The PDK used here is IHP SG13G2 with a modified .lib file: the timing, capacitance and power values were changed, while the .lef, .gds and wire RC files are unchanged. All results below are for the modified .lib, and differ from what the original PDK gives.

$ cat config.mk
export PLATFORM = ihp-sg13g2
export DESIGN_NAME = seven_seg_scan_driver
export DESIGN_NICKNAME = d
export VERILOG_FILES = /design/src/rtl/seven_seg_pkg.sv /design/src/rtl/seven_seg_hex_decoder.sv /design/src/rtl/seven_seg_scan_driver.sv
export SDC_FILE = /design/constraint.sdc
export NUM_CORES = 1
export LEC_CHECK = 0
export ABC_AREA = 1
export BUFFER_PORTS_ARGS = -buffer_cell sg13g2_buf_2
export CORE_MARGIN = 20
export CORE_UTILIZATION = 45
export CTS_CLUSTER_SIZE = 5
export DETAILED_ROUTE_END_ITERATION = 10
export LIB_FILES = /design/modified/sg13g2_stdcell_typ_1p20V_25C.lib
export PLACE_DENSITY = 0.7
export SLEW_MARGIN = 20
export SYNTH_ARGS = -nofsm -noshare
export SYNTH_HDL_FRONTEND = slang
export SYNTH_SLANG_ARGS = --single-unit
$ cat constraint.sdc
create_clock -name clock -period 1.4 [get_ports clock]
set_input_delay 0 -clock clock [delete_from_list [all_inputs] [get_ports clock]]
set_output_delay 0 -clock clock [all_outputs]
set_load 0.005 [all_outputs]
$ cat src/rtl/seven_seg_pkg.sv
// Shared segment encodings and nibble decode for the seven-segment scanner.
// Cathode vectors are active-low, ordered {g,f,e,d,c,b,a}.
package seven_seg_pkg;

    typedef logic [6:0] seg_t;

    localparam seg_t SEG_0   = 7'h40;
    localparam seg_t SEG_1   = 7'h79;
    localparam seg_t SEG_2   = 7'h24;
    localparam seg_t SEG_3   = 7'h30;
    localparam seg_t SEG_4   = 7'h19;
    localparam seg_t SEG_5   = 7'h12;
    localparam seg_t SEG_6   = 7'h02;
    localparam seg_t SEG_7   = 7'h78;
    localparam seg_t SEG_8   = 7'h00;
    localparam seg_t SEG_9   = 7'h10;
    localparam seg_t SEG_A   = 7'h08;
    localparam seg_t SEG_B   = 7'h03;
    localparam seg_t SEG_C   = 7'h46;
    localparam seg_t SEG_D   = 7'h21;
    localparam seg_t SEG_E   = 7'h06;
    localparam seg_t SEG_F   = 7'h0E;
    localparam seg_t SEG_OFF = 7'h7F;

    function automatic seg_t hex_to_seg(input logic [3:0] nibble);
        seg_t seg;
        case (nibble)
            4'h0:    seg = SEG_0;
            4'h1:    seg = SEG_1;
            4'h2:    seg = SEG_2;
            4'h3:    seg = SEG_3;
            4'h4:    seg = SEG_4;
            4'h5:    seg = SEG_5;
            4'h6:    seg = SEG_6;
            4'h7:    seg = SEG_7;
            4'h8:    seg = SEG_8;
            4'h9:    seg = SEG_9;
            4'hA:    seg = SEG_A;
            4'hB:    seg = SEG_B;
            4'hC:    seg = SEG_C;
            4'hD:    seg = SEG_D;
            4'hE:    seg = SEG_E;
            default: seg = SEG_F;
        endcase
        return seg;
    endfunction

endpackage

$ cat src/rtl/seven_seg_hex_decoder.sv
// Combinational hex nibble to active-low seven-segment cathode pattern.
module seven_seg_hex_decoder
    import seven_seg_pkg::*;
(
    input  logic [3:0] i_nibble,
    output logic [6:0] o_seg
);

    assign o_seg = hex_to_seg(i_nibble);

endmodule

$ cat src/rtl/seven_seg_scan_driver.sv
// Time-multiplexed common-anode scanner with frame snapshot, blanking,
// decimal points, PWM brightness and a per-slot ghosting guard cycle.
module seven_seg_scan_driver
    import seven_seg_pkg::*;
#(
    parameter int NUM_DIGITS  = 4,
    parameter int SLOT_CYCLES = 16,
    parameter int BRIGHT_W    = 3
) (
    input  logic                    clock,
    input  logic                    reset,
    input  logic [4*NUM_DIGITS-1:0] digits,
    input  logic [NUM_DIGITS-1:0]   dp,
    input  logic [NUM_DIGITS-1:0]   digit_en,
    input  logic [BRIGHT_W-1:0]     brightness,
    output logic [NUM_DIGITS-1:0]   anode,
    output logic [6:0]              cathode,
    output logic                    dp_n,
    output logic                    frame_tick
);

    localparam int SLOT_W = $clog2(SLOT_CYCLES);
    localparam int IDX_W  = $clog2(NUM_DIGITS);

    logic [SLOT_W-1:0]       r_slot_cnt;
    logic [IDX_W-1:0]        r_digit_idx;
    logic [4*NUM_DIGITS-1:0] r_digits_snap;
    logic [NUM_DIGITS-1:0]   r_dp_snap;
    logic [NUM_DIGITS-1:0]   r_en_snap;
    logic [BRIGHT_W-1:0]     r_bright_snap;
    logic [NUM_DIGITS-1:0]   r_anode;
    logic [6:0]              r_cathode;
    logic                    r_dp_n;
    logic                    r_frame_tick;

    logic                  w_slot_last;
    logic                  w_idx_last;
    logic                  w_frame_start;
    logic                  w_frame_last;
    logic [3:0]            w_nibble;
    logic                  w_cur_en;
    logic                  w_cur_dp;
    logic [NUM_DIGITS-1:0] w_anode_sel;
    logic                  w_guard;
    logic                  w_duty_on;
    logic                  w_lit;
    logic [6:0]            w_seg;

    always_comb begin
        w_slot_last   = (r_slot_cnt == SLOT_W'(SLOT_CYCLES - 1));
        w_idx_last    = (r_digit_idx == IDX_W'(NUM_DIGITS - 1));
        w_frame_start = (r_slot_cnt == '0) && (r_digit_idx == '0);
        w_frame_last  = w_slot_last && w_idx_last;
    end

    always_ff @(posedge clock) begin
        if (!reset) begin
            r_slot_cnt  <= '0;
            r_digit_idx <= '0;
        end else if (w_slot_last) begin
            r_slot_cnt  <= '0;
            r_digit_idx <= w_idx_last ? '0 : r_digit_idx + IDX_W'(1);
        end else begin
            r_slot_cnt  <= r_slot_cnt + SLOT_W'(1);
        end
    end

    // Inputs are captured only at frame start so a frame never tears.
    always_ff @(posedge clock) begin
        if (!reset) begin
            r_digits_snap <= '0;
            r_dp_snap     <= '0;
            r_en_snap     <= '0;
            r_bright_snap <= '0;
        end else if (w_frame_start) begin
            r_digits_snap <= digits;
            r_dp_snap     <= dp;
            r_en_snap     <= digit_en;
            r_bright_snap <= brightness;
        end
    end

    always_comb begin
        w_nibble    = '0;
        w_cur_en    = 1'b0;
        w_cur_dp    = 1'b0;
        w_anode_sel = '1;
        for (int i = 0; i < NUM_DIGITS; i++) begin
            if (r_digit_idx == IDX_W'(i)) begin
                w_nibble       = r_digits_snap[4*i +: 4];
                w_cur_en       = r_en_snap[i];
                w_cur_dp       = r_dp_snap[i];
                w_anode_sel[i] = 1'b0;
            end
        end
    end

    // Slot cycle 0 keeps all anodes off so the previous digit's
    // segments never bleed into the next one.
    always_comb begin
        w_guard   = (r_slot_cnt == '0);
        w_duty_on = (r_slot_cnt[BRIGHT_W-1:0] <= r_bright_snap);
        w_lit     = !w_guard && w_duty_on && w_cur_en;
    end

    seven_seg_hex_decoder u_hex_decoder (
        .i_nibble (w_nibble),
        .o_seg    (w_seg)
    );

    always_ff @(posedge clock) begin
        if (!reset) begin
            r_anode      <= '1;
            r_cathode    <= SEG_OFF;
            r_dp_n       <= 1'b1;
            r_frame_tick <= 1'b0;
        end else begin
            r_anode      <= w_lit ? w_anode_sel : '1;
            r_cathode    <= w_lit ? w_seg : SEG_OFF;
            r_dp_n       <= w_lit ? ~w_cur_dp : 1'b1;
            r_frame_tick <= w_frame_last;
        end
    end

    assign anode      = r_anode;
    assign cathode    = r_cathode;
    assign dp_n       = r_dp_n;
    assign frame_tick = r_frame_tick;

endmodule
$ cat ihp-sg13g2_excerpts/config.mk
# From ihp-sg13g2/config.mk (excerpt)
# A value set with ?= is a default, which the design's own settings replace.
export DONT_USE_CELLS += \
sg13g2_lgcp_1 \
sg13g2_sighold \
sg13g2_slgcp_1 \
sg13g2_dfrbp_2
export MIN_ROUTING_LAYER    ?= Metal2
export MAX_ROUTING_LAYER    ?= Metal5
$ cat ihp-sg13g2_excerpts/tech.lef
# From ihp-sg13g2/lef/sg13g2_tech.lef (excerpt)
LAYER Metal2
  TYPE ROUTING ;
  DIRECTION VERTICAL ;
  PITCH 0.48 ;
  WIDTH 0.20 ;
END Metal2
LAYER Metal3
  TYPE ROUTING ;
  DIRECTION HORIZONTAL ;
  PITCH 0.42 ;
  WIDTH 0.20 ;
END Metal3
LAYER Metal4
  TYPE ROUTING ;
  DIRECTION VERTICAL ;
  PITCH 0.48 ;
  WIDTH 0.20 ;
END Metal4
LAYER Metal5
  TYPE ROUTING ;
  DIRECTION HORIZONTAL ;
  PITCH 0.42 ;
  WIDTH 0.20 ;
END Metal5
# From ihp-sg13g2/lef/sg13g2_stdcell.lef (excerpt)
SITE CoreSite
  CLASS CORE ;
  SIZE 0.48 BY 3.78 ;
END CoreSite
$ cat ihp-sg13g2_excerpts/setRC.tcl
# From ihp-sg13g2/setRC.tcl (excerpt)
# kohm/um and pF/um, for estimates until the routed wires are extracted.
set_layer_rc -layer Metal2 -resistance 2.53519E-03 -capacitance 1.69121E-04
set_layer_rc -layer Metal3 -resistance 1.54329E-03 -capacitance 1.82832E-04
set_layer_rc -layer Metal4 -resistance 6.31424E-04 -capacitance 1.66454E-04
set_layer_rc -layer Metal5 -resistance 6.84051E-04 -capacitance 8.57431E-05
set_wire_rc -signal -resistance 2.07259E-03 -capacitance 1.73072E-04
set_wire_rc -clock -resistance 2.48603E-03 -capacitance 1.44812E-04
$ cat ihp-sg13g2_excerpts/modified/cells.lib
/* modified .lib (not the original values) */
/* Excerpt of the modified library that the flow read. Cells: for some kinds of gate, the type with
   the most instances after synthesis (run 1). It also covers part of the worst setup path after
   synthesis (run 1). Delay tables are given for some arcs of that path, cut to the rows and columns
   near its slews and loads. The other tables are samples, cut to their first index points. Other
   cells, attributes and tables are omitted. */
/* /design/modified/sg13g2_stdcell_typ_1p20V_25C.lib (modified) */
library (sg13g2_stdcell_typ_1p20V_25C) {
  delay_model : table_lookup;
  capacitive_load_unit (1,pf);
  leakage_power_unit : "1pW";
  time_unit : "1ns";
  voltage_unit : "1V";
  nom_voltage : 1.2;
  power_lut_template (POWER_7x7ds1) {
    variable_1 : input_transition_time;
    variable_2 : total_output_net_capacitance;
  }
  lu_table_template (TIMING_DELAY_7x7ds1) {
    variable_1 : input_net_transition;
    variable_2 : total_output_net_capacitance;
  }
  power_lut_template (passive_POWER_7x1ds1) {
    variable_1 : input_transition_time;
  }
  cell (sg13g2_a21oi_1) {
    area : 9.072;
    cell_leakage_power : 103.029;
    pin (Y) {
      direction : "output";
      function : "!((A1*A2)+B1)";
      timing () {
        related_pin : "A1";
        timing_sense : negative_unate;
        timing_type : combinational;
        cell_rise (TIMING_DELAY_7x7ds1) {
          index_1 ("0.0186, 0.0966, 0.174");
          index_2 ("0.001, 0.0234");
          values ( \
            "0.0469102, 0.178703", \
            "0.0726478, 0.211162", \
            "0.0867366, 0.238452" \
          );
        }
      }
    }
    pin (A1) {
      direction : "input";
      capacitance : 0.00418935;
    }
    pin (A2) {
      direction : "input";
      capacitance : 0.00423879;
    }
    pin (B1) {
      direction : "input";
      capacitance : 0.00400082;
    }
  }
  cell (sg13g2_and3_1) {
    area : 12.7008;
    cell_leakage_power : 108.53;
    pin (X) {
      direction : "output";
      function : "(A*B*C)";
      timing () {
        related_pin : "A";
        timing_sense : positive_unate;
        timing_type : combinational;
        cell_rise (TIMING_DELAY_7x7ds1) {
          index_1 ("0.0186, 0.0966");
          index_2 ("0.001, 0.0234, 0.039");
          values ( \
            "0.0701223, 0.129096, 0.163387", \
            "0.094926, 0.154298, 0.188814" \
          );
        }
      }
    }
    pin (A) {
      direction : "input";
      capacitance : 0.00319501;
    }
    pin (B) {
      direction : "input";
      capacitance : 0.00316816;
    }
    pin (C) {
      direction : "input";
      capacitance : 0.00317832;
    }
  }
  cell (sg13g2_buf_1) {
    area : 7.2576;
    cell_leakage_power : 124.658;
    pin (X) {
      direction : "output";
      function : "A";
    }
    pin (A) {
      direction : "input";
      capacitance : 0.00341772;
    }
  }
  cell (sg13g2_buf_16) {
    area : 45.36;
    pin (X) {
      direction : "output";
      function : "A";
      timing () {
        related_pin : "A";
        timing_sense : positive_unate;
        timing_type : combinational;
        cell_rise (TIMING_DELAY_7x7ds1) {
          index_1 ("0.0186, 0.0966, 0.174, 0.3294");
          index_2 ("0.001, 0.3744, 0.624");
          values ( \
            "0.0593278, 0.137739, 0.184443", \
            "0.0992266, 0.178903, 0.225509", \
            "0.125108, 0.20692, 0.25332", \
            "0.162744, 0.249069, 0.295096" \
          );
        }
      }
    }
    pin (A) {
      direction : "input";
      capacitance : 0.0257453;
    }
  }
  cell (sg13g2_dfrbpq_1) {
    area : 48.9888;
    cell_leakage_power : 796.405;
    pin (Q) {
      direction : "output";
      function : "IQ";
      timing () {
        related_pin : "CLK";
        timing_sense : non_unate;
        timing_type : rising_edge;
        cell_rise (TIMING_DELAY_7x7ds1) {
          index_1 ("0.0186, 0.0966");
          index_2 ("0.0234, 0.039");
          values ( \
            "0.301316, 0.360226", \
            "0.353195, 0.412262" \
          );
        }
      }
    }
    pin (CLK) {
      direction : "input";
      capacitance : 0.00282507;
      internal_power () {
        rise_power (passive_POWER_7x1ds1) {
          index_1 ("0.0186, 0.0966");
          values ( \
            "0.00773276, 0.00746235" \
          );
        }
      }
    }
    pin (D) {
      direction : "input";
      capacitance : 0.00144801;
    }
    pin (RESET_B) {
      direction : "input";
      capacitance : 0.00518839;
    }
    ff (IQ,IQN) {
      clear : "RESET_B'";
      clocked_on : "CLK";
      next_state : "D";
    }
  }
  cell (sg13g2_inv_1) {
    area : 5.4432;
    cell_leakage_power : 88.2045;
    pin (Y) {
      direction : "output";
      function : "!(A)";
    }
    pin (A) {
      direction : "input";
      capacitance : 0.00349829;
    }
  }
  cell (sg13g2_inv_8) {
    area : 18.144;
    pin (Y) {
      direction : "output";
      function : "!(A)";
      timing () {
        related_pin : "A";
        timing_sense : negative_unate;
        timing_type : combinational;
        cell_fall (TIMING_DELAY_7x7ds1) {
          index_1 ("0.0186, 0.0966");
          index_2 ("0.001, 0.1872");
          values ( \
            "0.0176902, 0.080269", \
            "0.0345041, 0.130853" \
          );
        }
      }
    }
    pin (A) {
      direction : "input";
      capacitance : 0.0273899;
    }
  }
  cell (sg13g2_nand2_1) {
    area : 7.2576;
    cell_leakage_power : 68.2463;
    pin (Y) {
      direction : "output";
      function : "!(A*B)";
      timing () {
        related_pin : "B";
        timing_sense : negative_unate;
        timing_type : combinational;
        cell_rise (TIMING_DELAY_7x7ds1) {
          index_1 ("0.0186, 0.0966");
          index_2 ("0.001, 0.0234, 0.039");
          values ( \
            "0.0256847, 0.0875299, 0.12953", \
            "0.0506695, 0.129469, 0.172673" \
          );
        }
        cell_fall (TIMING_DELAY_7x7ds1) {
          index_1 ("0.0966, 0.174, 0.3294");
          index_2 ("0.001, 0.0234");
          values ( \
            "0.0579036, 0.160108", \
            "0.0717521, 0.190468", \
            "0.0895631, 0.240158" \
          );
        }
      }
      internal_power () {
        related_pin : "B";
        rise_power (POWER_7x7ds1) {
          index_1 ("0.0186, 0.0966, 0.174");
          index_2 ("0.001, 0.0234, 0.039");
          values ( \
            "0.00126598, 0.00136173, 0.00134571", \
            "0.00116697, 0.00127338, 0.00127676", \
            "0.00124248, 0.00123336, 0.00125745" \
          );
        }
      }
    }
    pin (A) {
      direction : "input";
      capacitance : 0.00438661;
    }
    pin (B) {
      direction : "input";
      capacitance : 0.00452674;
    }
  }
  cell (sg13g2_nor2_1) {
    area : 7.2576;
    cell_leakage_power : 60.5342;
    pin (Y) {
      direction : "output";
      function : "!(A+B)";
      timing () {
        related_pin : "B";
        timing_sense : negative_unate;
        timing_type : combinational;
        cell_rise (TIMING_DELAY_7x7ds1) {
          index_1 ("0.0186, 0.0966");
          index_2 ("0.001, 0.0234");
          values ( \
            "0.0368614, 0.174599", \
            "0.060651, 0.211316" \
          );
        }
      }
    }
    pin (A) {
      direction : "input";
      capacitance : 0.00431777;
    }
    pin (B) {
      direction : "input";
      capacitance : 0.00414507;
    }
  }
  cell (sg13g2_nor2_2) {
    area : 10.8864;
    pin (Y) {
      direction : "output";
      function : "!(A+B)";
      timing () {
        related_pin : "A";
        timing_sense : negative_unate;
        timing_type : combinational;
        cell_rise (TIMING_DELAY_7x7ds1) {
          index_1 ("0.0186, 0.0966");
          index_2 ("0.039, 0.0648");
          values ( \
            "0.157622, 0.235291", \
            "0.190373, 0.268481" \
          );
        }
      }
    }
    pin (A) {
      direction : "input";
      capacitance : 0.00824071;
    }
    pin (B) {
      direction : "input";
      capacitance : 0.00795813;
    }
  }
  cell (sg13g2_o21ai_1) {
    area : 9.072;
    cell_leakage_power : 146.902;
    pin (Y) {
      direction : "output";
      function : "!((A1+A2)*B1)";
      timing () {
        related_pin : "A1";
        timing_sense : negative_unate;
        timing_type : combinational;
        cell_rise (TIMING_DELAY_7x7ds1) {
          index_1 ("0.0186, 0.0966, 0.174");
          index_2 ("0.001, 0.0234");
          values ( \
            "0.0728572, 0.243753", \
            "0.10393, 0.279075", \
            "0.124134, 0.309304" \
          );
        }
      }
      internal_power () {
        related_pin : "B1";
        rise_power (POWER_7x7ds1) {
          index_1 ("0.0186, 0.0966, 0.174");
          index_2 ("0.001, 0.0234");
          values ( \
            "0.00144996, 0.00188966", \
            "0.00131865, 0.00168758", \
            "0.0014456, 0.00156373" \
          );
        }
      }
    }
    pin (A1) {
      direction : "input";
      capacitance : 0.00482132;
    }
    pin (A2) {
      direction : "input";
      capacitance : 0.00477706;
    }
    pin (B1) {
      direction : "input";
      capacitance : 0.00458977;
    }
  }
  cell (sg13g2_or2_1) {
    area : 9.072;
    cell_leakage_power : 121.789;
    pin (X) {
      direction : "output";
      function : "(A+B)";
      timing () {
        related_pin : "A";
        timing_sense : positive_unate;
        timing_type : combinational;
        cell_rise (TIMING_DELAY_7x7ds1) {
          index_1 ("0.0186, 0.0966, 0.174");
          index_2 ("0.001, 0.0234, 0.039");
          values ( \
            "0.0417114, 0.0905323, 0.122673", \
            "0.0692125, 0.118421, 0.1506", \
            "0.0869478, 0.136799, 0.168949" \
          );
        }
      }
    }
    pin (A) {
      direction : "input";
      capacitance : 0.00259219;
    }
    pin (B) {
      direction : "input";
      capacitance : 0.00241198;
    }
  }
  cell (sg13g2_tiehi) {
    area : 7.2576;
    cell_leakage_power : 54.0015;
    pin (L_HI) {
      direction : "output";
      function : "1";
    }
  }
}
The following results are with the modified .lib, not the original.
Yosys cells after proc, flatten, opt, wreduce, memory -nomap -nowiden:

Memories as Yosys holds them, arrays and structs flattened. A register that Yosys moved wholly into a read port is not among the register bits.
Cells that the tools add are included.

* add/sub/neg operators: 2
* order comparisons: 1
* equal/unequal tests: 4
* muxes and demuxes: 17
* bitwise operators: 2
* reductions and logical operators: 10

Operator list (number)
* two-way mux 4 bit: 4
* two-way mux 1 bit: 12
* adder 4 x 1 -> 4 bit (second input constant): 1
* equality test 2 bit (second input constant): 2
* equality test 4 bit (second input constant): 1
* logical AND 1 bit: 4
* logical NOT 4 bit: 1
* less-or-equal comparator 3 bit: 1
* adder 2 x 1 -> 2 bit (second input constant): 1
* equality test 2 x 1 -> 1 bit (second input constant): 1
* logical NOT 1 bit: 2
* logical NOT 2 bit: 1
* two-way mux 2 bit: 1
* inverter 1 bit: 2
* AND reduction 2 bit: 1
* OR reduction 2 bit: 1

* bits in registers: 39
* bits in read-only memories: 112
* input port bits: 29
* word-level logic and storage cells: 46
* memories kept: 1

Memory list
* (no name shown): words 16, bits a word 7, rd ports 1, clocked after Yosys merged registers in 1, write ports 0, RTL line seven_seg_pkg.sv:27 `case (nibble)`

Logic depth before layout (Yosys ltp):

Gate-level depths: netlist (run 1).

* word-level depth: 8
* depth in mapped cells: 11

By module:

Synthesis (run 1) repeated with hierarchy kept, for this count alone.

* cells, all modules: 268
* area total of the unflattened synthesis: 4316.3 sq um

Modules (own cells, without submodules)
* seven_seg_scan_driver: times used 1, cells each 229, area each 3978.8 sq um, sequential area each 2253.5 sq um
* seven_seg_hex_decoder: times used 1, cells each 39, area each 337.4 sq um, sequential area each 0.0 sq um

Worst setup path after synthesis (run 1):

Ideal clock, no wire load.

* kind: flip-flop to flip-flop
* from: reg r_digit_idx[0]
* to: reg r_cathode[3], in the netlist cathode[3]
* arrival time: 1.160 ns
* data required time: 1.235 ns
* path slack: 0.076 ns
* cell stages (with the launch flop): 11
* buffers on the path: 1
* clock period less this slack: 1.324 ns
* cell sequence: dfrbpq_1 buf_16 inv_8 nor2_1 nand2_1 nand2_1 nor2_1 nor2_2 nand2_1 nor2_1 nand2_1

* word-level cells in the longest chain between the ends: 8
* elaborated cells on any way between the ends: 15

Ends and longest elaborated chain
* start: declaration: RTL line seven_seg_scan_driver.sv:26 `logic [IDX_W-1:0] r_digit_idx;`
* start signal: assignment: RTL line seven_seg_scan_driver.sv:62 `r_digit_idx <= w_idx_last ? '0 : r_digit_idx + IDX_W'(1);`
* logical NOT 2 bit: RTL line seven_seg_scan_driver.sv:89 `if (r_digit_idx == IDX_W'(i)) begin`
* two-way mux 1 bit (4 in series): RTL line seven_seg_scan_driver.sv:89
* logical AND 1 bit: RTL line seven_seg_scan_driver.sv:103 `w_lit = !w_guard && w_duty_on && w_cur_en;`
* AND reduction 2 bit (no source line)
* logical NOT 1 bit (no source line)
* end: declaration: RTL line seven_seg_scan_driver.sv:32 `logic [6:0] r_cathode;`

Parallel ways exist; a longest one is shown, timed or not.
A chain may end at the register's enable or synchronous reset.

Worst setup path in the final report (run 1):

* from: reg r_digit_idx[1]
* to: reg r_digits_snap[6]

* word-level cells in the longest chain between the ends: 2

Ends and longest elaborated chain
* logical NOT 2 bit: RTL line seven_seg_scan_driver.sv:52 `w_frame_start = (r_slot_cnt == '0) && (r_digit_idx == '0);`
* logical AND 1 bit: RTL line seven_seg_scan_driver.sv:52
* end signal: assignment: RTL line seven_seg_scan_driver.sv:76 `r_digits_snap <= digits;`
* end: declaration: RTL line seven_seg_scan_driver.sv:27 `logic [4*NUM_DIGITS-1:0] r_digits_snap;`

Every way passes these cells.

Use of the excerpt's cells after synthesis (run 1):

Instances and area
* dfrbpq_1: number 46, area 2253.5 sq um
* nand2_1: number 46, area 333.8 sq um
* inv_1: number 38, area 206.8 sq um
* o21ai_1: number 32, area 290.3 sq um
* a21oi_1: number 31, area 281.2 sq um
* nor2_1: number 19, area 137.9 sq um
* buf_1: number 7, area 50.8 sq um
* or2_1: number 5, area 45.4 sq um
* and3_1: number 4, area 50.8 sq um
* nor2_2: number 4, area 43.5 sq um
* buf_16: number 1, area 45.4 sq um
* inv_8: number 1, area 18.1 sq um
* tiehi: number 1, area 7.3 sq um
* other types (11): number 34, area 335.6 sq um
* total: number 269, area 4100.5 sq um

Cell delays on the worst setup path before layout (run 1):

Ideal clock, no wire load.

* kind: flip-flop to flip-flop
* launch clock arrival: 0.0000 ns

Arc by arc
* dfrbpq_1: pins CLK to Q, edges rise to rise, input slew 0.0000 ns, output load 0.0262 pF, arc delay 0.2994 ns, arrival at the output 0.2994 ns
* buf_16: pins A to X, edges rise to rise, input slew 0.1554 ns, output load 0.0738 pF, arc delay 0.1347 ns, arrival at the output 0.4341 ns
* inv_8: pins A to Y, edges rise to fall, input slew 0.0403 ns, output load 0.0470 pF, arc delay 0.0402 ns, arrival at the output 0.4743 ns
* nor2_1: pins B to Y, edges fall to rise, input slew 0.0306 ns, output load 0.0134 pF, arc delay 0.1181 ns, arrival at the output 0.5924 ns
* nand2_1: pins A to Y, edges rise to fall, input slew 0.1343 ns, output load 0.0044 pF, arc delay 0.0754 ns, arrival at the output 0.6678 ns
* nand2_1: pins B to Y, edges fall to rise, input slew 0.0557 ns, output load 0.0043 pF, arc delay 0.0478 ns, arrival at the output 0.7156 ns
* nor2_1: pins A to Y, edges rise to fall, input slew 0.0369 ns, output load 0.0083 pF, arc delay 0.0516 ns, arrival at the output 0.7672 ns
* nor2_2: pins A to Y, edges fall to rise, input slew 0.0480 ns, output load 0.0440 pF, arc delay 0.1852 ns, arrival at the output 0.9524 ns
* nand2_1: pins B to Y, edges rise to fall, input slew 0.2057 ns, output load 0.0040 pF, arc delay 0.0924 ns, arrival at the output 1.0448 ns
* nor2_1: pins B to Y, edges fall to rise, input slew 0.0561 ns, output load 0.0044 pF, arc delay 0.0705 ns, arrival at the output 1.1153 ns
* nand2_1: pins A to Y, edges rise to fall, input slew 0.0645 ns, output load 0.0015 pF, arc delay 0.0443 ns, arrival at the output 1.1596 ns

* arrival time: 1.1596 ns
* data required time: 1.2352 ns
* path slack: 0.0756 ns

The following results are with the modified .lib, not the original.
==> impl_summary.log, run 1 <==
INFO  metric r2r-start = r_digit_idx[1]
INFO  metric reg2reg_depth = 6
INFO  metric placementRows = 24
INFO  metric first_global_vias = 2,078
INFO  metric worst_ep_required_time = 1.51 ns
INFO  metric dieHeight = 135 microns
INFO  metric timing.critical_path.fanout_max = 8
INFO  metric synth.distinct_cells = 24
INFO  metric metal3_wire_len = 3100 microns
INFO  metric numPortBuffers = 41
INFO  metric finalHoldViolCount = 0
INFO  metric synth_seq_area_share = 0.550
INFO  metric fanout_violations = 0
INFO  metric reg2reg_setup_slack = 0.09 ns
INFO  metric layout-drive-gt1-share = 0.175
INFO  metric finalPower = 2220 uW
INFO  metric hold_path_startpoint = digit_en[0]
INFO  metric clock_net_sink_count = 46
INFO  metric die_w = 135 microns
INFO  metric postRouteAntennaNets = 0
INFO  metric timing.max_cap.violations = 0
INFO  metric slew-limit-headroom = 0.906
INFO  metric clkSlewWorstSetupHoldPaths = 0.05 ns
INFO  metric timing.final.ws_setup = 0.0947 ns
INFO  metric starting_density_of_the_core = 0.476
INFO  metric taps = 0
INFO  metric synth-warning-count = 1
INFO  metric min_period_over_period = 0.932
INFO  metric timing.clock.skew = 0.00412 ns
INFO  metric worst_hold_path.num_cells = 4
INFO  metric worst-path-buf-inv = 2
INFO  metric drt_iter0_markers = 59
INFO  metric max_slew.worst_pin.slew = 0.236 ns
INFO  metric run_status = finished, final reports clean
INFO  metric nets = 435
INFO  metric ioPinCount = 42
INFO  metric ir_worst_vdd = 3.30 mV
INFO  metric drt-metal2-wl = 3890 microns
INFO  metric worst_hold_path.endpoint = r_en_snap[0]
INFO  metric drv_slew = 0
INFO  metric timing.hold.ws = 0.372 ns
INFO  metric multiInputGateArea = 1450 sq um
INFO  metric static-leakage-power = 0.229 uW
INFO  metric tritoncts_clock_tree = done
INFO  metric drt_drc_violations_left = 0
INFO  metric setup_violations_final = 0
INFO  metric max_freq = 766 MHz
INFO  metric path_delay_family = simple AND/OR/NAND/NOR gates
INFO  metric total_detailed_routing_wirelength = 7100 microns
INFO  metric detailroute.via_count = 1,974
INFO  metric grt_antenna_before_repair = 0
INFO  metric final-seq-area = 2260 sq um
INFO  metric slowest_stage = sg13g2_dfrbpq_2
INFO  metric antennaDiodeCount = 0
INFO  metric timing.final.crit_period = 1.31 ns
INFO  metric power.density_cell_area = 406 nW/um^2
INFO  metric grt_setup_unrepaired = true
INFO  metric routed_via_density = 4.86
INFO  metric wl_per_cell = 17.5 microns
INFO  metric crit_path_end_kind = flop
INFO  metric placed_cells = 364
INFO  metric tritoncts.num_buffers = 9
INFO  metric place_worst_setup_slack = -0.0205 ns
INFO  metric grt_usage = 0.0566
INFO  metric final_cell_count_no_fill = 406
INFO  metric grt_overflow_total = 0
INFO  metric grt_first_pass_wirelength = 11,400 microns
INFO  metric largest_net_degree_at_the_start_of_global_routing = 9
INFO  metric startpoint_types = flop
INFO  metric place.detailed.hpwl = 5350 microns
INFO  metric synth.ff_latch_count = 46
INFO  metric syn_avg_cell_area = 15.2 sq um
INFO  metric area_growth_from_synthesis_to_layout = 33.4%
INFO  metric first_pass_iters = 4
INFO  metric metal4RoutedLength = 108 microns
INFO  metric reg2reg_to = r_digits_snap[6]
INFO  metric die_area = 18,300 sq um
INFO  metric crit_path_cell_trace = nor2_2 -> nand2_1 -> buf_4 -> buf_1 -> o21ai_1 -> a21oi_1
INFO  metric cts_root_buf = sg13g2_buf_4
INFO  metric cts_max_path_buffers = 2
INFO  metric worst_skew_pair.late_latency = 0.27 ns
INFO  metric postSynthCellCount = 269
INFO  metric cp_data_arrival_time = 1.42 ns
INFO  metric path_class = reg -> reg
INFO  metric min_path_type = in -> reg
INFO  metric critical_path.max_stage_delay = 0.30 ns
INFO  metric gpl.final_weighted_congestion = 0.498
INFO  metric cts_htree_levels = 3
INFO  metric num-fill-cells = 465
INFO  metric core = 8620 sq um
INFO  metric synthesis.area = 4100 sq um
==> synth_stat cells <==
| master | count | area, sq um |
|---|---|---|
| sg13g2_nor2_2 | 4 | 43.5 |
| sg13g2_dfrbpq_1 | 46 | 2250 |
| sg13g2_nand2_1 | 46 | 334 |
| sg13g2_buf_1 | 7 | 50.8 |
| sg13g2_o21ai_1 | 32 | 290 |
| sg13g2_buf_2 | 6 | 54.4 |
| sg13g2_a21oi_2 | 1 | 14.5 |
| sg13g2_nor2_1 | 19 | 138 |
| sg13g2_inv_1 | 38 | 207 |
| sg13g2_and4_1 | 1 | 14.5 |
| sg13g2_or2_1 | 5 | 45.4 |
| sg13g2_a21o_1 | 2 | 25.4 |
| sg13g2_inv_8 | 1 | 18.1 |
| sg13g2_a21oi_1 | 31 | 281 |
| sg13g2_nand2_2 | 1 | 10.9 |
| sg13g2_tiehi | 1 | 7.26 |
| sg13g2_a22oi_1 | 2 | 21.7 |
| sg13g2_inv_2 | 1 | 7.26 |
| sg13g2_nor3_1 | 2 | 18.1 |
| sg13g2_and2_1 | 1 | 9.07 |
| sg13g2_nand3_1 | 16 | 145 |
| sg13g2_and3_1 | 4 | 50.8 |
| sg13g2_buf_4 | 1 | 14.5 |
| sg13g2_buf_16 | 1 | 45.4 |
==> metal layers <==
layer,track usage,vias to the layer above,share of wire
Metal3,0.0897,22,0.44
Metal1,-,1124,-
Metal4,0,0,0.015
Metal2,0.143,828,0.55
Metal5,0,-,0
==> how the worst max path moves through the flow <==
stage,startpoint,endpoint,slack (ns),cells after the start
global route,r_digit_idx[0],anode[1],-0.008,9
finish,r_digit_idx[1],r_digits_snap[6],0.09,6
floorplan,r_digit_idx[0],cathode[3],0.08,10
CTS,r_digit_idx[1],r_digits_snap[0],0.004,6
global placement,r_digit_idx[0],cathode[0],0.01,8
detailed placement,r_digit_idx[0],cathode[3],-0.02,8
==> metrics by stage <==
stage	TNS [ns]	utilization	instance area, sq um
2_1_floorplan	0	-	4430
3_3_place_gp	0	0.560	4830
3_5_place_dp	-0.0353	0.560	4830
4_1_cts	0	0.630	5430
5_1_grt	-0.0166	0.634	5470
6_report	0	0.634	5470
==> layout by cell type, fill, tap and decap left out, drive strengths merged <==
cell         count
and4             1
or2              5
a21o             2
buf             79
nor2            23
and2             1
dfrbpq          46
and3             4
tiehi           46
a21oi           32
inv             40
dlygate4sd3     28
o21ai           32
nand2           47
a22oi            2
nand3           16
nor3             2
==> report_power, final <==
part / switching, uW / internal (uW) / total [uW]
clock network: 287 / 261 / 549
logic: 207 / 136 / 343
registers: 39.4 / 1290 / 1330
total: 533 / 1690 / 2220
==> what timing repair did <==
action,4_1_cts,5_1_grt
hold buffers,28,0
gates resized for setup,2,5
pin swaps,0,3
setup buffers,0,3
endpoints found under the setup margin,5,38
endpoints found under the hold margin,29,0
==> cell families after synthesis <==
group | synth area share
AO/OA/AOI/OAI | 0.154
buffers and inverters | 0.0969
flip-flops | 0.550
other | 0.00177
AND/OR/NAND/NOR | 0.197
==> final cells by class <==
| class | instances | share of cell area |
|---|---|---|
| multi-input cells | 167 | 0.264 |
| clock buffers | 11 | 0.0265 |
| tie cells | 46 | 0.0610 |
| flip-flops and latches | 46 | 0.413 |
| repair buffers | 96 | 0.192 |
| inverters | 40 | 0.0428 |
==> state kept, by name, summed over array words and instances, names as in the netlist <==
signal	cells
r_digit_idx	2
anode	4
r_en_snap	4
cathode	7
r_slot_cnt	4
frame_tick	1
r_bright_snap	3
r_dp_snap	4
r_digits_snap	16
dp_n	1
==> worst min-delay path, cell delays in order <==
cell	delay, ns
sg13g2_dlygate4sd3_1	0.37
sg13g2_buf_2	0.08
sg13g2_o21ai_1	0.07
sg13g2_a21oi_1	0.04
Note: power is estimated with default switching activity, not from simulation.
==> inputs of run 2 (changes only) <==
Settings changed: ABC_AREA 1 to not set.
The following results are with the modified .lib, not the original.
==> run 2 against run 1 <==
  * Highest routed layer unchanged
  * Clock power up 14%
  * Critical path type unchanged
  * Critical path depth unchanged
  * Final area grew 1.6%
==> impl_summary.log, run 2 <==
INFO  metric synth_seq_area_share = 0.547 (-0.00243)
INFO  metric timing.critical_path.fanout_max = 8 (unchanged)
INFO  metric reg2reg_setup_slack = 0.04 ns (-0.06 ns)
INFO  metric die_area = 18,400 sq um (+0.31%)
INFO  metric r2r-start = r_digit_idx[0]
INFO  metric cts_root_buf = sg13g2_buf_4
INFO  metric place_worst_setup_slack = 0.0165 ns (+0.0370 ns)
INFO  metric path_class = reg -> reg
INFO  metric post-synth-top-count-cell = sg13g2_dfrbpq_1
INFO  metric static-leakage-power = 0.237 uW (+3.8%)
INFO  metric reg2reg_depth = 6 (unchanged)
INFO  metric finalPower = 2350 uW (+5.6%)
INFO  metric cts_max_path_buffers = 2 (unchanged)
INFO  metric timing.hold.ws = 0.334 ns (-0.0375 ns)
INFO  metric crit_path_end_kind = flop
INFO  metric multiInputGateArea = 1660 sq um (+15%)
INFO  metric layout.cells.most_common_list = 46 x sg13g2_tiehi, 45 x sg13g2_dfrbpq_1, 45 x sg13g2_buf_2
INFO  metric drv_slew = 0 (unchanged)
INFO  metric startpoint_types = flop
INFO  metric setup_total_negative_slack = 0 ns (unchanged)
INFO  metric seqPwrFrac = 0.563 (-0.036)
INFO  metric postRouteAntennaNets = 0 (unchanged)
INFO  metric max_ffs_per_register = 16 (unchanged)
INFO  metric die_w = 136 microns (+0.16%)
INFO  metric drt_iter0_markers = 81 (+37%)
INFO  metric share_of_yosys_cell_area_claimed_by_the_top_area_cell_type = 0.547 (-0.00243)
INFO  metric netlist.top_cell.by_area = sg13g2_dfrbpq_1
INFO  metric grt_setup_unrepaired = false
INFO  metric p_comb_frac = 0.171 (+0.017)
INFO  metric reg2reg_to = cathode[3]
INFO  metric core = 8620 sq um (unchanged)
INFO  metric layout.cells.most_common = sg13g2_tiehi
INFO  metric power.switching_fraction = 0.229 (-0.0113)
INFO  metric syn_avg_cell_area = 21.2 sq um (+39%)
INFO  metric min_period_over_period = 0.972 (+0.0393)
INFO  metric total_detailed_routing_wirelength = 6690 microns (-5.7%)
INFO  metric clock_net_sink_count = 46 (unchanged)
INFO  metric timing.max_cap.violations = 0 (unchanged)
INFO  metric synth-warning-count = 1 (unchanged)
INFO  metric slowest_stage = sg13g2_dfrbpq_2
INFO  metric fanout_violations = 0 (unchanged)
INFO  metric nets = 363 (-17%)
INFO  metric timing.final.ws_setup = 0.0396 ns (-0.0551 ns)
INFO  metric place.detailed.hpwl = 4870 microns (-9.0%)
INFO  metric synthesis.area = 4120 sq um (+0.44%)
INFO  metric tritoncts.num_buffers = 9 (unchanged)
INFO  metric power.net_switching = 537 uW (+0.62%)
INFO  metric grt_first_pass_wirelength = 10,200 microns (-11%)
INFO  metric cp_data_arrival_time = 1.48 ns (+0.06 ns)
INFO  metric taps = 0 (unchanged)
INFO  metric internal_power = 1810 uW (+7.2%)
INFO  metric final-seq-area = 2260 sq um (about the same)
INFO  metric layout.cell_area.non_filler = 5560 sq um (+1.6%)
INFO  metric routed_via_density = 4.76 (-2.0%)
INFO  metric drt_drc_violations_left = 0 (unchanged)
INFO  metric hold_path_startpoint = reset
INFO  metric placementRows = 24 (unchanged)
INFO  metric path_delay_family = flip-flops
INFO  metric netlist_top_cells_area = sg13g2_dfrbpq_1 55%, sg13g2_mux2_1 8.8%, sg13g2_and2_1 6.2%, sg13g2_mux4_1 5.6%, sg13g2_mux2_2 3.4%
INFO  metric worst_ep_required_time = 1.52 ns (about the same)
INFO  metric finalHoldViolCount = 0 (unchanged)
INFO  metric worst_setup_path_startpoint = r_digit_idx[0]
INFO  metric grt_overflow_total = 0 (unchanged)
INFO  metric ioPinCount = 42 (unchanged)
INFO  metric cts_htree_levels = 3 (unchanged)
INFO  metric critical_path.max_stage_delay = 0.36 ns (+0.06 ns)
INFO  metric timing.clock.skew = 0.0120 ns (+0.00791 ns)
INFO  metric ir_worst_vdd = 3.46 mV (+4.9%)
INFO  metric timing.final.crit_period = 1.36 ns (+0.0551 ns)
INFO  metric detailroute.via_count = 1,615 (-18%)
INFO  metric grt_antenna_before_repair = 0 (unchanged)
INFO  metric clkSlewWorstSetupHoldPaths = 0.05 ns (about the same)
INFO  metric critical_path_depth = 6 (unchanged)
INFO  metric antennaDiodeCount = 0 (unchanged)
INFO  metric gpl.final_weighted_congestion = 0.491 (-1.3%)
INFO  metric crit_end = cathode[3]
INFO  metric starting_density_of_the_core = 0.478 (+0.00210)
INFO  metric synth.ff_latch_count = 46 (unchanged)
INFO  metric max_slew.worst_pin.slew = 0.195 ns (-0.0407 ns)
INFO  metric synth.distinct_cells = 29 (+21%)
INFO  metric area_growth_from_synthesis_to_layout = 34.9%
INFO  metric max_freq = 735 MHz (-4.0%)
INFO  metric min_path_type = in -> reg
INFO  metric first_global_vias = 1,610 (-23%)
INFO  metric first_pass_iters = 4 (unchanged)
INFO  metric worst_skew_pair.late_latency = 0.28 ns (about the same)
INFO  metric postSynthCellCount = 194 (-28%)
INFO  metric run_status = finished, final reports clean
INFO  metric grt_usage = 0.0528 (-0.00383)
INFO  metric num-fill-cells = 429 (-7.7%)
INFO  metric largest-register = r_digits_snap
INFO  metric placed_area = 4860 sq um (+0.75%)
INFO  metric post_synth_most_frequent_cells = 46 x sg13g2_dfrbpq_1, 28 x sg13g2_and2_1, 20 x sg13g2_mux2_1, 11 x sg13g2_nor2_1, 10 x sg13g2_nand3_1
INFO  metric setup_violations_final = 0 (unchanged)
INFO  metric power.density_cell_area = 422 nW/um^2 (+3.9%)
INFO  metric layout-drive-gt1-share = 0.212 (+0.0375)
INFO  metric dominantRegCellSynth = sg13g2_dfrbpq_1
INFO  metric share_clk_of_total_power = 0.266 (+0.019)
INFO  metric wl_per_cell = 19.7 microns (+13%)
INFO  metric tritoncts_clock_tree = done
INFO  metric slew-limit-headroom = 0.922 (+0.0162)
INFO  metric worst-path-buf-inv = 2 (unchanged)
INFO  metric largest_net_degree_at_the_start_of_global_routing = 9 (unchanged)
INFO  metric numPortBuffers = 41 (unchanged)
INFO  metric crit_path_cell_trace = buf_8 -> mux4_1 -> buf_1 -> a21o_1 -> a22oi_1 -> nand2b_1
INFO  metric dieHeight = 136 microns (+0.16%)
[run 2: changes by cell type in the layout (fill, tap and decap cells not counted), moves of 9 or more]
cell and change:
sg13g2_nand2b_1 +9, sg13g2_and2_1 +27, sg13g2_mux2_1 +20, sg13g2_inv_1 -33, sg13g2_nand2_1 -38, sg13g2_o21ai_1 -28, sg13g2_a21oi_1 -29
[run 2: final cells by class]
type                            instances  area share
Clock buffer                           16      0.0326
Multi-Input combinational cell        131       0.299
Tie cell                               46      0.0601
Inverter                                4     0.00392
Sequential cell                        46       0.406
Timing Repair Buffer                   96       0.198
[run 2: cells by family after synthesis]
| kind of cell | count (synthesis) | share of synthesized area |
|---|---|---|
| compound gates | 10 | 0.0242 |
| xor+xnor | 6 | 0.0211 |
| buf+inv | 16 | 0.0489 |
| flops | 46 | 0.547 |
| mux | 33 | 0.178 |
| other cells | 1 | 0.00176 |
| simple gates | 82 | 0.179 |
[run 2: worst min-delay path by stage]
stage,endpoint,cells past startpoint
final,r_en_snap[2],3
after global routing,r_bright_snap[1],3
after CTS,r_en_snap[2],3
after detailed placement,r_en_snap[2],2
after global placement,r_bright_snap[1],2
after floorplan,r_bright_snap[0],2
[run 2: stage by stage]
step / std cells / utilization
3_5_place_dp: 292 / 0.564
3_3_place_gp: 292 / 0.564
5_1_grt: 339 / 0.645
4_1_cts: 336 / 0.638
2_1_floorplan: 239 / -
6_report: 339 / 0.645
[run 2: power by group through the flow]
stage	sequential (uW)	clock (uW)	combinational [uW]
detailed placement	1340	0	340
global route	1330	699	433
global placement	1340	0	336
CTS	1320	644	392
floorplan	1320	0	266
finish	1320	625	401
[run 2: worst register-to-register path, delay by kind of cell, from the launching register on]
family	cells	stage delay [ns]
AOI/OAI and AO/OA	2	0.20
muxes	1	0.31
buffers and inverters	2	0.27
and+or+nand+nor	1	0.08
DFF	1	0.36
[run 2: per-layer routing]
layer	track usage	wire, microns	up-vias
Metal5	0	0	-
Metal4	0	107	0
Metal3	0.0755	2780	20
Metal2	0.144	3810	663
Metal1	-	-	932
[run 2: what timing repair did]
item                                    CTS  global route
hold buffers                             28             0
setup buffers                             0             3
endpoints found under the setup margin    0            10
resized for setup                         0             2
hold endpoints to repair                 27             0
==> inputs of run 3 (changes only) <==
Settings changed: PLACE_DENSITY 0.7 to 0.81.
The following results are with the modified .lib, not the original.
==> run 3 against run 2 <==
  * Die area is the same
  * Clock power is 1% lower
  * Non-clock buffer count is 5 lower
  * Critical path depth did not move
  * Fmax increased by 0.95%
  * Sequential cell count unchanged
  * Sequential share of layout area up 0.54 points
  * First-iteration DRC count is 17% higher
  * Cell count shrank 1.5%
  * Global-route usage barely moved
  * Final area is 1.1% lower
  * Register-to-register slack is essentially flat
  * Critical endpoint is now cathode[0]
  * Largest cell class unchanged
==> impl_summary.log, run 3 (synthesis results as in run 2) <==
INFO  metric run_status = finished, final reports clean
INFO  metric setup_violations_final = 0 (unchanged)
INFO  metric ioPinCount = 42 (unchanged)
INFO  metric first_global_vias = 1,725 (+7.1%)
INFO  metric total_detailed_routing_wirelength = 6750 microns (+0.82%)
INFO  metric grt_overflow_total = 0 (unchanged)
INFO  metric static-leakage-power = 0.242 uW (+1.7%)
INFO  metric wl_per_cell = 20.2 microns (+2.3%)
INFO  metric grt_first_pass_wirelength = 10,600 microns (+3.9%)
INFO  metric worst_hold_path.endpoint = r_dp_snap[1]
INFO  metric layout.cells.most_common = sg13g2_buf_2
INFO  metric share_clk_of_total_power = 0.266 (about the same)
INFO  metric reg2reg_setup_slack = 0.05 ns (about the same)
INFO  metric worst_ep_required_time = 1.51 ns (about the same)
INFO  metric timing.final.crit_period = 1.35 ns (-0.0128 ns)
INFO  metric worst-path-buf-inv = 2 (unchanged)
INFO  metric worst_skew_pair.late_latency = 0.27 ns (about the same)
INFO  metric first_pass_iters = 4 (unchanged)
INFO  metric place_worst_setup_slack = -0.0366 ns (-0.0532 ns)
INFO  metric startpoint_types = flop
INFO  metric path_class = reg -> reg
INFO  metric reg2reg_depth = 6 (unchanged)
INFO  metric die_w = 136 microns (unchanged)
INFO  metric reg2reg_to = cathode[0]
INFO  metric crit_path_cell_trace = buf_2 -> mux4_1 -> buf_2 -> nor2b_1 -> nand3_1 -> nand3_1
INFO  metric power.switching_fraction = 0.227 (-0.00179)
INFO  metric hold_path_startpoint = reset
INFO  metric final_cell_count_no_fill = 334 (-1.5%)
INFO  metric min_period_over_period = 0.963 (-0.00916)
INFO  metric starting_density_of_the_core = 0.478 (unchanged)
INFO  metric grt_usage = 0.0532 (+0.000394)
INFO  metric largest_net_degree_at_the_start_of_global_routing = 9 (unchanged)
INFO  metric die_area = 18,400 sq um (unchanged)
INFO  metric max_slew.worst_pin.slew = 0.217 ns (+0.0219 ns)
INFO  metric timing.clock.skew = 0.00722 ns (-0.00480 ns)
INFO  metric max_ffs_per_register = 16 (unchanged)
INFO  metric dieHeight = 136 microns (unchanged)
INFO  metric timing.final.ws_setup = 0.0524 ns (+0.0128 ns)
INFO  metric internal_power = 1800 uW (-0.71%)
INFO  metric path_delay_family = flip-flops
INFO  metric postRouteAntennaNets = 0 (unchanged)
INFO  metric drt_iter0_markers = 95 (+17%)
INFO  metric nets = 358 (-1.4%)
INFO  metric final_core_utilization = 0.637 (-0.00737)
INFO  metric min_path_type = in -> reg
INFO  metric placementRows = 24 (unchanged)
INFO  metric power.net_switching = 528 uW (-1.7%)
INFO  metric largest-register = r_digits_snap
INFO  metric finalHoldViolCount = 0 (unchanged)
INFO  metric grt_antenna_before_repair = 0 (unchanged)
INFO  metric cts_htree_levels = 3 (unchanged)
INFO  metric drt_drc_violations_left = 0 (unchanged)
INFO  metric numPortBuffers = 41 (unchanged)
INFO  metric antennaDiodeCount = 0 (unchanged)
INFO  metric ir_worst_vdd = 4.26 mV (+23%)
INFO  metric slew-limit-headroom = 0.914 (-0.00874)
INFO  metric r2r-start = r_digit_idx[0]
INFO  metric routed_via_density = 4.74 (-0.45%)
INFO  metric p_comb_frac = 0.165 (-0.006)
INFO  metric place.detailed.hpwl = 5100 microns (+4.9%)
INFO  metric taps = 0 (unchanged)
INFO  metric worst_hold_path.num_cells = 3 (unchanged)
INFO  metric power.density_cell_area = 423 nW/um^2 (+0.20%)
INFO  metric fanout_violations = 0 (unchanged)
INFO  metric tritoncts.num_buffers = 9 (unchanged)
INFO  metric drv_slew = 0 (unchanged)
INFO  metric placed_cells = 288 (-1.4%)
INFO  metric detailroute.via_count = 1,584 (-1.9%)
INFO  metric clock_net_sink_count = 46 (unchanged)
INFO  metric max_freq = 742 MHz (+0.95%)
INFO  metric tritoncts_clock_tree = done
INFO  metric seqPwrFrac = 0.569 (+0.006)
INFO  metric cts_max_path_buffers = 2 (unchanged)
INFO  metric layout.cells.most_common_list = 48 x sg13g2_buf_2, 46 x sg13g2_tiehi, 43 x sg13g2_dfrbpq_1
INFO  metric gpl.final_weighted_congestion = 0.502 (+2.1%)
INFO  metric area_growth_from_synthesis_to_layout = 33.4%
INFO  metric layout-drive-gt1-share = 0.219 (+0.00617)
INFO  metric cp_data_arrival_time = 1.46 ns (-0.02 ns)
INFO  metric timing.max_cap.violations = 0 (unchanged)
INFO  metric critical_path.max_stage_delay = 0.36 ns (about the same)
INFO  metric timing.critical_path.fanout_max = 6 (-2)
INFO  metric core = 8620 sq um (unchanged)
INFO  metric clkSlewWorstSetupHoldPaths = 0.05 ns (about the same)
INFO  metric cts_root_buf = sg13g2_buf_4
INFO  metric slowest_stage = sg13g2_dfrbpq_2
INFO  metric crit_path_end_kind = flop
[run 3: worst max path at each step]
stage / start / to / slack, ns / depth (start not counted)
detailed placement: r_digit_idx[0] / r_digits_snap[4] / -0.04 / 6
global placement: r_digit_idx[0] / r_dp_snap[2] / 0.01 / 6
finish: r_digit_idx[0] / cathode[0] / 0.05 / 6
global route: r_digit_idx[0] / anode[2] / -0.008 / 6
CTS: r_digit_idx[0] / cathode[3] / 0.009 / 6
floorplan: r_digit_idx[0] / cathode[3] / 0.10 / 6
[run 3: layout make-up]
type	count	area [sq um]
fillers	426	3130
flip-flops and latches	46	2260
multi-input cells	131	1660
repair buffers	91	1040
tie cells	46	334
clock buffers	16	181
inverters	4	21.8
[run 3: routing by layer]
layer | wire [microns] | vias up | global-route usage
Metal5 | 0 | - | 0
Metal1 | - | 923 | -
Metal4 | 46 | 0 | 0
Metal3 | 2810 | 4 | 0.0770
Metal2 | 3890 | 657 | 0.144
[run 3: power by group through the flow]
| stage | Combinational (uW) | Clock (uW) | Sequential [uW] |
|---|---|---|---|
| after floorplan | 266 | 0 | 1320 |
| after global placement | 321 | 0 | 1340 |
| after detailed placement | 329 | 0 | 1340 |
| after CTS | 381 | 640 | 1320 |
| after global routing | 418 | 686 | 1330 |
| final | 384 | 618 | 1320 |
[run 3: tightest hold or removal path, cell delays in order]
cell and delay, ns:
sg13g2_dlygate4sd3_1 0.38, sg13g2_buf_2 0.13, sg13g2_and2_1 0.07
[run 3: repair_timing]
item / CTS / global route
setup buffers: 0 / 2
gates resized for setup: 1 / 2
setup endpoints to repair: 24 / 17
endpoints found under the hold margin: 28 / 0
hold buffers: 28 / 0
[run 3: per-stage QoR]
stage / TNS, ns / power, uW / area [sq um] / hold WS [ns]
after global routing: -0.0143 / 2430 / 5490 / 0.355
final: 0 / 2320 / 5490 / 0.347
after global placement: 0 / 1660 / 4830 / 0.234
after floorplan: 0 / 1590 / 4450 / 0.195
after detailed placement: -0.603 / 1670 / 4830 / 0.237
after CTS: 0 / 2340 / 5470 / 0.345
